$ cat config.mk
export PLATFORM = ihp-sg13g2
export DESIGN_NAME = mem_arbiter
export DESIGN_NICKNAME = d
export VERILOG_FILES = /design/src/rtl/mem_arbiter.sv
export SDC_FILE = /design/constraint.sdc
export NUM_CORES = 1
export LEC_CHECK = 0
export ABC_AREA = 1
export BUFFER_PORTS_ARGS = -buffer_cell sg13g2_buf_2
export CELL_PAD_IN_SITES_DETAIL_PLACEMENT = 0
export CELL_PAD_IN_SITES_GLOBAL_PLACEMENT = 1
export CORE_MARGIN = 20
export CORE_UTILIZATION = 35
export DETAILED_ROUTE_END_ITERATION = 8
export GPL_ROUTABILITY_DRIVEN = 0
export GPL_TIMING_DRIVEN = 0
export MAX_ROUTING_LAYER = Metal4
export PLACE_DENSITY = 0.88
export REMOVE_ABC_BUFFERS = 1
export SKIP_LAST_GASP = 1
export SYNTH_ARGS = -nofsm -noshare
export SYNTH_HDL_FRONTEND = slang
export SYNTH_SLANG_ARGS = --single-unit
$ cat constraint.sdc
create_clock -name clk -period 2 [get_ports clk]
set_clock_uncertainty 0.15 [all_clocks]
set_input_delay 0.2 -clock clk [delete_from_list [all_inputs] [get_ports clk]]
set_output_delay 0.2 -clock clk [all_outputs]
set_load 0.1 [all_outputs]
$ cat src/rtl/mem_arbiter.sv
// Purpose: shares one single-port RAM between a CPU and a DMA requester, round-robin with an optional bounded DMA burst lock.
// Latency: a request eligible in slot N is acked (with read data) in cycle N+1; a write lands at the edge ending slot N.
// Backpressure: a requester holds req/cmd until its ack and is never served in its own ack cycle.
module mem_arbiter #(
    parameter int AW        = 12,
    parameter int DW        = 16,
    parameter int MAX_BURST = 8
) (
    input  logic          clk,
    input  logic          rst_n,
    input  logic          cpu_req,
    input  logic          cpu_we,
    input  logic [AW-1:0] cpu_addr,
    input  logic [DW-1:0] cpu_wdata,
    output logic          cpu_ack,
    output logic [DW-1:0] cpu_rdata,
    input  logic          dma_req,
    input  logic          dma_we,
    input  logic [AW-1:0] dma_addr,
    input  logic [DW-1:0] dma_wdata,
    output logic          dma_ack,
    output logic [DW-1:0] dma_rdata,
    input  logic          dma_lock,
    output logic          mem_write_enable,
    output logic [AW-1:0] mem_address,
    output logic [DW-1:0] mem_write_data,
    input  logic [DW-1:0] mem_read_data,
    output logic [1:0]    last_owner
);
    localparam int            CW        = $clog2(MAX_BURST + 1);
    localparam logic [CW-1:0] BURST_MAX = CW'(MAX_BURST);
    localparam logic [1:0]    OWN_NONE  = 2'b00;
    localparam logic [1:0]    OWN_CPU   = 2'b01;
    localparam logic [1:0]    OWN_DMA   = 2'b10;

    typedef enum logic {
        UNLOCKED = 1'b0,
        LOCKED   = 1'b1
    } lock_state_e;

    lock_state_e   state_q, state_d;
    logic [CW-1:0] burst_cnt_q, burst_cnt_d;
    logic          rr_last_q, rr_last_d;        // 1: DMA was granted last
    logic          cpu_ack_q, cpu_ack_d;
    logic          dma_ack_q, dma_ack_d;
    logic [DW-1:0] cpu_rdata_q, cpu_rdata_d;
    logic [DW-1:0] dma_rdata_q, dma_rdata_d;
    logic [1:0]    last_owner_q, last_owner_d;

    logic cpu_elig;
    logic dma_elig;
    logic burst_spent;
    logic lock_active;
    logic grant_cpu;
    logic grant_dma;

    // A requester sitting in its ack cycle is not eligible, so back-to-back
    // accesses from one side are at least two cycles apart.
    assign cpu_elig    = cpu_req & ~cpu_ack_q;
    assign dma_elig    = dma_req & ~dma_ack_q;
    // Once the burst budget is used up and the CPU is waiting, the lock lets go.
    assign burst_spent = (burst_cnt_q == BURST_MAX) & cpu_elig;
    assign lock_active = (state_q == LOCKED) & dma_lock & ~burst_spent;

    // Pick the slot winner; nothing wins while reset is asserted.
    always_comb begin
        grant_cpu = 1'b0;
        grant_dma = 1'b0;
        if (rst_n) begin
            if (lock_active) begin
                // CPU is shut out, even during the DMA ack gap (slot idles).
                grant_dma = dma_elig;
            end else if (cpu_elig && dma_elig) begin
                grant_cpu = rr_last_q;
                grant_dma = ~rr_last_q;
            end else begin
                grant_cpu = cpu_elig;
                grant_dma = dma_elig;
            end
        end
    end

    // Drive the memory port from the winner; all zero on an idle slot.
    always_comb begin
        mem_write_enable = 1'b0;
        mem_address      = '0;
        mem_write_data   = '0;
        if (grant_cpu) begin
            mem_write_enable = cpu_we & rst_n;
            mem_address      = cpu_addr;
            mem_write_data   = cpu_wdata;
        end else if (grant_dma) begin
            mem_write_enable = dma_we & rst_n;
            mem_address      = dma_addr;
            mem_write_data   = dma_wdata;
        end
    end

    // Lock FSM next state: enter on a locked DMA win, count DMA wins, release
    // on lock drop, DMA request withdrawal, or the forced CPU grant.
    always_comb begin
        state_d     = state_q;
        burst_cnt_d = burst_cnt_q;
        case (state_q)
            UNLOCKED: begin
                burst_cnt_d = '0;
                if (grant_dma && dma_lock) begin
                    state_d     = LOCKED;
                    burst_cnt_d = CW'(1);
                end
            end
            LOCKED: begin
                if (!dma_lock || (!dma_req && !dma_ack_q) || grant_cpu) begin
                    state_d     = UNLOCKED;
                    burst_cnt_d = '0;
                end else if (grant_dma && (burst_cnt_q != BURST_MAX)) begin
                    burst_cnt_d = burst_cnt_q + CW'(1);
                end
            end
            default: begin
                state_d     = UNLOCKED;
                burst_cnt_d = '0;
            end
        endcase
    end

    // Lock FSM state register.
    always_ff @(posedge clk) begin
        if (!rst_n) begin
            state_q     <= UNLOCKED;
            burst_cnt_q <= '0;
        end else begin
            state_q     <= state_d;
            burst_cnt_q <= burst_cnt_d;
        end
    end

    // Slot completion: one-cycle ack, read capture, fairness pointer, owner code.
    always_comb begin
        cpu_ack_d    = grant_cpu;
        dma_ack_d    = grant_dma;
        cpu_rdata_d  = cpu_rdata_q;
        dma_rdata_d  = dma_rdata_q;
        rr_last_d    = rr_last_q;
        last_owner_d = OWN_NONE;
        if (grant_cpu) begin
            rr_last_d    = 1'b0;
            last_owner_d = OWN_CPU;
            if (!cpu_we) begin
                cpu_rdata_d = mem_read_data;
            end
        end else if (grant_dma) begin
            rr_last_d    = 1'b1;
            last_owner_d = OWN_DMA;
            if (!dma_we) begin
                dma_rdata_d = mem_read_data;
            end
        end
    end

    // Completion registers; reset leaves DMA as last granted so the CPU wins the first tie.
    always_ff @(posedge clk) begin
        if (!rst_n) begin
            cpu_ack_q    <= 1'b0;
            dma_ack_q    <= 1'b0;
            cpu_rdata_q  <= '0;
            dma_rdata_q  <= '0;
            rr_last_q    <= 1'b1;
            last_owner_q <= OWN_NONE;
        end else begin
            cpu_ack_q    <= cpu_ack_d;
            dma_ack_q    <= dma_ack_d;
            cpu_rdata_q  <= cpu_rdata_d;
            dma_rdata_q  <= dma_rdata_d;
            rr_last_q    <= rr_last_d;
            last_owner_q <= last_owner_d;
        end
    end

    assign cpu_ack    = cpu_ack_q;
    assign dma_ack    = dma_ack_q;
    assign cpu_rdata  = cpu_rdata_q;
    assign dma_rdata  = dma_rdata_q;
    assign last_owner = last_owner_q;

endmodule

Yosys cells after proc, flatten, opt, wreduce, memory -nomap -nowiden --
Cells that the tools add are included.
Cells by class: multiplexer cells 23, order comparisons 0, $mul 0, reduce and logical (&&, ||, !) cells 13, add/sub/neg operators 1, div/mod/pow operators 0, shift-type cells 0, bitwise gates (word level) 16, equal/unequal tests 3
Operators by type and width (number):
- 16-bit two-way mux | 2
- 12-bit two-way mux | 2
- 1-bit two-way mux | 14
- 1-bit NOT | 9
- 4-bit two-way mux | 2
- 4-bit one-hot mux with 2 select lines | 1
- 1-bit AND | 7
- 4-bit by 1-bit adder with 4-bit output (second input constant) | 1
- 4-bit == test (second input constant) | 1
- 1-bit logical AND | 4
- 4-bit inequality test (second input constant) | 1
- 1-bit zero test | 3
- 3-bit by 1-bit inequality test with 1-bit output (second input constant) | 1
- 3-bit AND reduction | 1
- 1-bit logical OR | 2
- 2-bit two-way mux | 1
- 1-bit one-hot mux with 2 select lines | 1
- 2-bit AND reduction | 1
- 2-bit nonzero test | 1
- 2-bit OR reduction | 1
Storage, ports and cells: input bits 79, flip-flop bits (word level) 42, RAM bits 0, memories 0, bits in latches 0, bits in read-only memories 0

Longest topological paths before layout --
Gate-level depths: netlist of the first run.
word-level depth 11, mapped depth 11, depth with buffers taken out 11

Worst setup path before layout of the first run --
OpenSTA, ideal clock, no wires.
path type register to output, from reg cpu_ack_q (netlist: cpu_ack), to out mem_address[0], setup slack -0.090 ns, stages on the path, launching flop included 8, arrival 1.740 ns, data required time 1.650 ns, buffers on the path 1, path through dfrbpq_1 > nor2_1 > nand3_1 > nand2_2 > nand2_2 > nand2_2 > buf_1 > o21ai_1
Between the ends: cells in the longest elaborated chain, start to end 9
Ends and longest elaborated chain:
- from (decl) | RTL line 44 | logic cpu_ack_q, cpu_ack_d;
- from (signal assigned) | RTL line 171 | cpu_ack_q <= cpu_ack_d;
- 1-bit NOT (*) | RTL line 59 | assign cpu_elig = cpu_req & ~cpu_ack_q;
- 1-bit AND (*) | RTL line 59
- 1-bit AND | RTL line 62 | assign burst_spent = (burst_cnt_q == BURST_MAX) & cpu_elig;
- 1-bit NOT | RTL line 63 | assign lock_active = (state_q == LOCKED) & dma_lock & ~burst_spent;
- 1-bit AND | RTL line 63
- 1-bit two-way mux | RTL line 70 | if (lock_active) begin
- 1-bit two-way mux | RTL line 69 | if (rst_n) begin
- 12-bit two-way mux | RTL line 92 | end else if (grant_dma) begin
- 12-bit two-way mux (*) | RTL line 88 | if (grant_cpu) begin
- to (decl) | RTL line 25 | output logic [AW-1:0] mem_address,
Mark *: on every way between the ends. The rest lies on a longest branch, timed or not.

Worst setup path after layout of the first run --
from in rst_n, to out mem_write_data[6]
Between the ends: cells in the longest elaborated chain, start to end 3
Ends and longest elaborated chain:
- from (decl) | RTL line 10 | input logic rst_n,
- 1-bit two-way mux | RTL line 69
- 16-bit two-way mux | RTL line 92
- 16-bit two-way mux (*) | RTL line 88
- to (decl) | RTL line 26 | output logic [DW-1:0] mem_write_data,
Marks and branches as above.

==> results of run 1 <==
==> registers in the layout, summed over array words and instances, names as in the netlist <==
| signal | cells |
|---|---|
| cpu_rdata | 16 |
| dma_rdata | 16 |
| burst_cnt_q | 4 |
| cpu_ack | 1 |
| dma_ack | 1 |
| last_owner | 1 |
| rr_last_q | 1 |
| state_q | 1 |
==> power groups by stage <==
stage | Clock, mW | Combinational (mW) | Sequential (mW)
floorplan | 0 | 0.233 | 1.30
global placement | 0 | 0.494 | 1.18
detailed placement | 0 | 0.510 | 1.18
CTS | 0.390 | 0.527 | 1.17
global route | 0.426 | 0.569 | 1.17
finish | 0.375 | 0.539 | 1.17
==> routing by layer <==
metal,wire (um),vias up
Metal1,-,1364
Metal2,5340,1034
Metal3,6320,28
Metal4,106,0
Metal5,0,-
==> final cells by class <==
| cell class | instances | area, um^2 |
|---|---|---|
| inverters | 62 | 347 |
| clock buffers | 9 | 131 |
| fillers | 651 | 4840 |
| multi-input cells | 183 | 1530 |
| flip-flops and latches | 41 | 2010 |
| tie cells | 41 | 298 |
| clock inverters | 7 | 38.1 |
| repair buffers | 178 | 1780 |
==> worst max-delay path: stages <==
cell     delay (ns)
buf_2          0.10
buf_8          0.11
inv_2          0.02
buf_1          0.11
buf_4          0.12
nor3_2         0.11
nand2_2        0.09
buf_1          0.13
buf_1          0.17
o21ai_1        0.13
buf_4          0.20
==> cell usage after synthesis <==
library cell	count
inv_1	59
o21ai_1	50
nor2_1	43
dfrbpq_1	41
nand2_1	39
a21oi_1	21
nor3_1	18
buf_1	10
buf_4	3
nand2_2	3
nand3_1	3
buf_2	2
buf_8	2
inv_2	2
nand2b_1	2
inv_4	1
nor2_2	1
nor2b_1	1
nor3_2	1
tiehi	1
xnor2_1	1
==> timing repair <==
item,in CTS,in global routing
cloned,0,0
setup buffers,0,0
setup endpoints to repair,45,33
gates resized for setup,19,9
hold buffers,6,4
hold endpoints to repair,6,4
pin swaps,0,1
==> logic make-up (layout without fill, tap and decap cells) <==
group	Yosys count	in the layout	synth area share, %
and+or+nand+nor	111	111	21.4
buffers and inverters	79	256	13.0
DFF	41	41	49.3
AOI/OAI and AO/OA	71	71	15.8
other	1	41	0.178
xor gates and xnor gates	1	1	0.356
==> path summary, 6_finish.rpt <==
| kind | cells after the start | startpoint | endpoint |
|---|---|---|---|
| setup / recovery | 11 | rst_n | mem_write_data[6] |
| setup reg to reg | 15 | burst_cnt_q[3]$_SDFFE_PN0P_ | dma_rdata[7]$_SDFFE_PN0P_ |
| hold / removal | 3 | mem_read_data[2] | dma_rdata[2]$_SDFFE_PN0P_ |
| hold reg to reg | 2 | cpu_rdata[9]$_SDFFE_PN0P_ | cpu_rdata[9]$_SDFFE_PN0P_ |
==> per-stage QoR <==
step	TNS, ns	setup slack (ns)	area, um^2	std cells	utilization, %
6_report	0	0.135	6130	521	55.9
2_1_floorplan	-22.30	-0.559	4180	327	-
5_1_grt	-0.00711	-0.00413	6130	521	55.9
3_3_place_gp	-14.59	-0.451	5480	470	50.0
4_1_cts	0	0.00306	6010	518	54.8
3_5_place_dp	-16.25	-0.705	5680	497	51.7
==> flow_metrics.py, run 1 <==
metrics = {
    "run_status": {
        "status": "finished, final reports clean",
    },
    "global_routing": {
        "grt_use_metal3_pct": 13.6,
        "top_usage_layer": "Metal2",
        "grt_pass1_vias": 2641,
        "metal4_usage_pct": 0,
        "gr-total-overflow": 0,
        "antenna_found_initial": 0,
        "grt_first_pass_wirelength_um": 17500,
        "grt_max_degree": 9,
        "track_usage_pct": 10.3,
        "metal2_usage_pct": 16.1,
    },
    "clock_network": {
        "clock_path_buffers": 2,
        "cts_tree": "built",
        "cts.sinks": 41,
        "clock_latency_ns": 0.23,
        "clkTransAtPathRegs_ns": 0.04,
        "h-tree-depth": 3,
        "cts_buffers": 9,
        "ctsRootBufferMaster": "buf_4",
    },
    "setup_path": {
        "critical_path_peak_fanout": 8,
        "startpoint_type": "input port",
        "crit_arrival_ns": 1.52,
        "setup.worst_path.class": "input port to primary output",
        "worstSetupEndpointType": "primary output",
        "cp.required_ns": 1.65,
        "reg2reg_slack_ns": 0.19,
    },
    "routing": {
        "route.detailed.drc": 0,
        "via_per_inst": 4.66,
        "drt_iter0_drc": 76,
        "routedWlPerCell_um": 22.6,
        "dr.pass1.iters": 4,
        "vias": 2426,
        "wl_um": 11800,
        "ant_nets": 0,
    },
    "floorplan": {
        "fp.coreArea_mm2": 0.0110,
        "dieArea_mm2": 0.0219,
        "die_w_um": 148,
        "num_rows": 27,
        "nWellTaps": 0,
        "fp.dieH_um": 148,
        "io_pins": 144,
        "initial_core_util_pct": 37.1,
    },
    "power": {
        "power_density_mw_per_mm2": 339,
        "p_comb_share_pct": 25.9,
        "internal_power_mw": 1.47,
        "max-vdd-ir-drop_mv": 4.90,
        "power_mw": 2.08,
        "p_clk_share_pct": 18.0,
        "seqPwrFrac_pct": 56.1,
        "swShare_pct": 29.2,
        "power_leakage_nw": 334,
        "power.switching_mw": 0.607,
    },
    "timing": {
        "fanout_violations": 0,
        "rsz0062_at_grt": "true",
        "min_period_over_period_pct": 93.3,
        "min_period_ns": 1.87,
        "finalSetupViolations": 0,
        "timing.fmax_mhz": 536,
        "holdWs_ns": 0.0129,
        "slew_headroom_pct": 90.8,
        "worst_pin_slew_ns": 0.231,
        "hold_viol": 0,
        "slew_violations": 0,
    },
    "final_layout": {
        "mostFrequentLayoutCell": "buf_2",
        "final_cell_mix": "buf_2, inv_1, o21ai_1",
        "drive_gt1_share_pct": 32.4,
        "synthToLayoutAreaGrowth_pct": 50.5,
        "nets": 595,
        "n_antenna_cell": 0,
    },
    "place": {
        "numPortBuffers": 143,
        "dpl.hpwl_um": 9760,
    },
    "flow_run": {
        "maxCapViolCount": 0,
    },
    "logic_synthesis": {
        "synth_top_area_cell": "dfrbpq_1",
        "ys_seq_elements": 41,
        "ys_seq_area_share_pct": 49.3,
        "synth_top_area_share_pct": 49.3,
        "syn_area_per_cell_um2": 13.4,
        "synthesis.area_mm2": 0.00408,
        "synth.distinct_cells": 21,
        "yosys_warnings": 1,
        "syn_inst": 304,
        "synth_area_leaders": "dfrbpq_1, o21ai_1, inv_1",
    },
    "min_path": {
        "min_path_type": "input port to flip-flop",
    },
}
Note: power is estimated with default switching activity, not from simulation.
==> inputs of run 2 (changes only) <==
- CORE_UTILIZATION: 35 -> 33
- PLACE_DENSITY: 0.88 -> 0.84
- clock period: 2 -> 1.8 ns (I/O delays scaled with it)
==> flow_metrics.py, run 2 (same netlist as run 1, synthesis figures left out) <==
metrics = {
    "setup_path": {
        "crit_arrival_ns": 1.40,
        "critical_path_peak_fanout": 8,
        "worstSetupEndpointType": "primary output",
        "cp.required_ns": 1.47,
        "startpoint_type": "flip-flop",
        "setup.worst_path.class": "flip-flop to primary output",
    },
    "timing": {
        "hold_viol": 0,
        "worst_pin_slew_ns": 0.227,
        "min_period_ns": 1.73,
        "finalSetupViolations": 0,
        "fin_ws_ns": 0.0660,
        "fanout_violations": 0,
        "slew_headroom_pct": 90.9,
        "min_period_over_period_pct": 96.3,
        "timing.fmax_mhz": 577,
        "slew_violations": 0,
    },
    "final_layout": {
        "n_antenna_cell": 0,
        "nets": 601,
        "mostFrequentLayoutCell": "buf_2",
        "synthToLayoutAreaGrowth_pct": 58.5,
        "final_cell_mix": "buf_2, inv_1, o21ai_1",
        "drive_gt1_share_pct": 34.3,
    },
    "clock_network": {
        "clkTransAtPathRegs_ns": 0.05,
        "cts_tree": "built",
        "ctsRootBufferMaster": "buf_4",
        "clock_path_buffers": 2,
        "h-tree-depth": 3,
        "clock_latency_ns": 0.23,
        "cts_buffers": 9,
        "cts.sinks": 41,
    },
    "floorplan": {
        "nWellTaps": 0,
        "io_pins": 144,
        "num_rows": 28,
        "fp.dieH_um": 151,
        "initial_core_util_pct": 34.7,
        "dieArea_mm2": 0.0228,
        "fp.coreArea_mm2": 0.0117,
        "die_w_um": 151,
    },
    "power": {
        "internal_power_mw": 1.67,
        "power_density_mw_per_mm2": 367,
        "p_comb_share_pct": 27.4,
        "seqPwrFrac_pct": 54.6,
        "power_leakage_nw": 376,
        "power.switching_mw": 0.695,
        "power_mw": 2.37,
        "p_clk_share_pct": 17.9,
        "max-vdd-ir-drop_mv": 6.08,
        "swShare_pct": 29.3,
    },
    "place": {
        "dpl.hpwl_um": 9860,
        "numPortBuffers": 143,
        "post-place-ws_ns": -0.787,
    },
    "global_routing": {
        "gr-total-overflow": 0,
        "grt_first_pass_wirelength_um": 18300,
        "grt_pass1_vias": 2573,
        "grt_max_degree": 9,
        "antenna_found_initial": 0,
        "track_usage_pct": 10.4,
    },
    "routing": {
        "dr.pass1.iters": 4,
        "route.detailed.drc": 0,
        "wl_um": 12800,
        "via_per_inst": 4.70,
        "ant_nets": 0,
        "drt_iter0_drc": 91,
        "vias": 2478,
        "routedWlPerCell_um": 24.4,
    },
    "min_path": {
        "min_path_type": "input port to flip-flop",
    },
    "run_status": {
        "status": "finished, final reports clean",
    },
    "flow_run": {
        "maxCapViolCount": 0,
    },
}
run 2: stage by stage:
stage | instances | TNS (ns) | hold slack [ns] | instance area, um^2 | utilization, %
after floorplan | 327 | -33.99 | 0.117 | 4180 | -
after global placement | 470 | -23.15 | 0.125 | 5480 | 46.7
after detailed placement | 495 | -27.35 | 0.127 | 5660 | 48.3
after CTS | 527 | 0 | 0.0475 | 6290 | 53.6
after global routing | 527 | -0.0912 | 0.0571 | 6460 | 55.0
final | 527 | 0 | 0.0604 | 6460 | 55.0
run 2: metal layers:
metal,wire length [um],vias up,GRT usage (%),part of all wire (%)
Metal1,-,1369,-,-
Metal2,6120,1060,16.8,48
Metal3,6490,49,13.4,51
Metal4,231,0,0,1.8
Metal5,0,-,-,0
run 2: repair_timing:
item / in CTS / in global routing
pin swaps: 1 / 2
hold buffers: 18 / 0
endpoints found under the setup margin: 54 / 48
hold endpoints to repair: 24 / 0
setup buffers: 0 / 0
gates resized for setup: 38 / 29
run 2: final timing paths:
path	startpoint	to	slack, ns	cells after the start
worst max register to register	burst_cnt_q[3]$_SDFFE_PN0P_	dma_rdata[8]$_SDFFE_PN0P_	0.18	14
worst min register to register	cpu_rdata[4]$_SDFFE_PN0P_	cpu_rdata[4]$_SDFFE_PN0P_	0.14	2
worst max-delay path	burst_cnt_q[3]$_SDFFE_PN0P_	mem_address[8]	0.07	11
worst min-delay path	dma_we	dma_rdata[10]$_SDFFE_PN0P_	0.06	4
run 2: area by class of cell:
type | count | area [um^2]
clock buffers | 9 | 131
clock inverters | 7 | 38.1
multi-input cells | 183 | 1530
flip-flops and latches | 41 | 2010
inverters | 62 | 347
tie cells | 41 | 298
fillers | 678 | 5280
repair buffers | 184 | 2100
run 2: worst max-delay path, cell delays in order, from the launching register on:
cell	delay [ns]
dfrbpq_1	0.21
inv_1	0.04
nor2_1	0.08
nand3_1	0.10
nand2_2	0.06
nand2_1	0.06
inv_2	0.04
buf_2	0.11
buf_4	0.13
nand2_1	0.07
o21ai_1	0.10
buf_8	0.16
run 2: power groups by stage:
stage	logic, mW	registers (mW)	clock network, mW
floorplan	0.259	1.44	0
global placement	0.549	1.31	0
detailed placement	0.566	1.31	0
CTS	0.617	1.29	0.439
global route	0.683	1.30	0.470
finish	0.651	1.30	0.425
==> inputs of run 3 (changes only) <==
- SETUP_SLACK_MARGIN: default -> 0.1
==> flow_metrics.py, run 3 (same netlist as run 1, synthesis figures left out) <==
metrics = {
    "routing": {
        "drt_iter0_drc": 78,
        "via_per_inst": 4.66,
        "route.detailed.drc": 0,
        "vias": 2461,
        "wl_um": 12800,
        "routedWlPerCell_um": 24.2,
        "dr.pass1.iters": 4,
        "ant_nets": 0,
    },
    "timing": {
        "finalSetupViolations": 0,
        "min_period_over_period_pct": 89.3,
        "timing.fmax_mhz": 622,
        "worst_pin_slew_ns": 0.227,
        "hold_viol": 0,
        "rsz0062_at_grt": "true",
        "fanout_violations": 0,
        "holdWs_ns": 0.0578,
        "slew_violations": 0,
        "slew_headroom_pct": 91.0,
        "min_period_ns": 1.61,
    },
    "final_layout": {
        "final_util_pct": 55.9,
        "nets": 602,
        "mostFrequentLayoutCell": "buf_2",
        "drive_gt1_share_pct": 35.4,
        "synthToLayoutAreaGrowth_pct": 61.0,
        "final_cell_mix": "buf_2, inv_1, o21ai_1",
        "instances_no_fill": 528,
        "design_area_mm2": 0.00656,
        "n_antenna_cell": 0,
    },
    "floorplan": {
        "die_w_um": 151,
        "fp.coreArea_mm2": 0.0117,
        "fp.dieH_um": 151,
        "nWellTaps": 0,
        "dieArea_mm2": 0.0228,
        "initial_core_util_pct": 34.7,
        "io_pins": 144,
        "num_rows": 28,
    },
    "setup_path": {
        "slowest_delay_ns": 0.20,
        "cp_slowest_cell": "dfrbpq_1",
        "reg2reg_depth": 12,
        "worstSetupEndpointType": "primary output",
        "cp.required_ns": 1.47,
        "path_cells": "nor2_2 -> nand3_1 -> nand2_2 -> nand2_1 -> inv_2 -> buf_8 -> buf_2 -> nand2_1 -> o21ai_1 -> buf_8",
        "setup.worst_path.class": "flip-flop to primary output",
        "crit_arrival_ns": 1.28,
        "critical_path_peak_fanout": 8,
        "startpoint_type": "flip-flop",
    },
    "clock_network": {
        "cts_buffers": 9,
        "cts.sinks": 41,
        "clock_path_buffers": 2,
        "clock_latency_ns": 0.23,
        "clkTransAtPathRegs_ns": 0.05,
        "ctsRootBufferMaster": "buf_4",
        "h-tree-depth": 3,
        "cts_tree": "built",
    },
    "global_routing": {
        "grt_use_metal3_pct": 13.6,
        "track_usage_pct": 10.5,
        "metal4_usage_pct": 0,
        "grt_pass1_vias": 2592,
        "grt_first_pass_wirelength_um": 18700,
        "metal2_usage_pct": 17.1,
        "antenna_found_initial": 0,
        "gr-total-overflow": 0,
        "top_usage_layer": "Metal2",
        "grt_max_degree": 9,
    },
    "power": {
        "max-vdd-ir-drop_mv": 6.05,
        "power_leakage_nw": 372,
        "power_mw": 2.38,
        "power_density_mw_per_mm2": 363,
    },
    "place": {
        "dp_cells": 495,
        "numPortBuffers": 143,
        "dpl_cell_area_mm2": 0.00566,
        "dpl.hpwl_um": 9860,
    },
    "min_path": {
        "min_path_type": "input port to flip-flop",
        "whs_path_depth": 4,
    },
    "flow_run": {
        "maxCapViolCount": 0,
    },
    "run_status": {
        "status": "finished, final reports clean",
    },
}
-- run 3: cell count changes in the layout (fill, tap and decap cells not counted), sizes merged --
cell and delta:
buf +1
-- run 3: path summary, 6_finish.rpt --
path / startpoint / endpoint / slack, ns
worst max-delay path: burst_cnt_q[0]$_SDFFE_PN0P_ / mem_address[10] / 0.19
worst min-delay path: dma_we / dma_rdata[10]$_SDFFE_PN0P_ / 0.06
worst max register to register: cpu_ack$_SDFF_PN0_ / dma_rdata[8]$_SDFFE_PN0P_ / 0.25
worst min register to register: cpu_rdata[4]$_SDFFE_PN0P_ / cpu_rdata[4]$_SDFFE_PN0P_ / 0.14
-- run 3: per-layer routing --
layer | vias up | wire length (um)
Metal1 | 1372 | -
Metal2 | 1065 | 6250
Metal3 | 24 | 6420
Metal4 | 0 | 119
Metal5 | - | 0
-- run 3: where the power goes --
part / internal, mW / switching (mW) / total (mW)
sequential: 1.28 / 0.0135 / 1.30
combinational: 0.210 / 0.456 / 0.666
clock: 0.196 / 0.226 / 0.422
total: 1.69 / 0.696 / 2.38
-- run 3: layout make-up --
type | instances | area (um^2)
inverter | 62 | 347
timing repair buffer | 185 | 2190
multi-input combinational | 183 | 1550
sequential | 41 | 2010
clock buffer | 9 | 131
clock inverter | 7 | 38.1
fill | 670 | 5180
tie | 41 | 298
-- run 3: worst max-delay path, delay by kind of cell, from the launching register on --
kind / cells / cell delay, ns
compound gates: 1 / 0.07
simple gates: 5 / 0.37
buf+inv: 4 / 0.40
flops: 1 / 0.20
-- run 3: through the flow --
stage / worst slack, ns / setup TNS, ns
3_5_place_dp: -0.787 / -27.35
2_1_floorplan: -0.739 / -33.99
4_1_cts: 0.113 / 0
3_3_place_gp: -0.596 / -23.15
6_report: 0.193 / 0
5_1_grt: 0.0876 / 0
-- run 3: repair_timing --
action | in CTS | in global routing
hold buffers | 18 | 0
hold endpoints to repair | 24 | 0
setup endpoints to repair | 55 | 49
setup buffers | 0 | 1
resized for setup | 66 | 14
pin swaps | 1 | 3
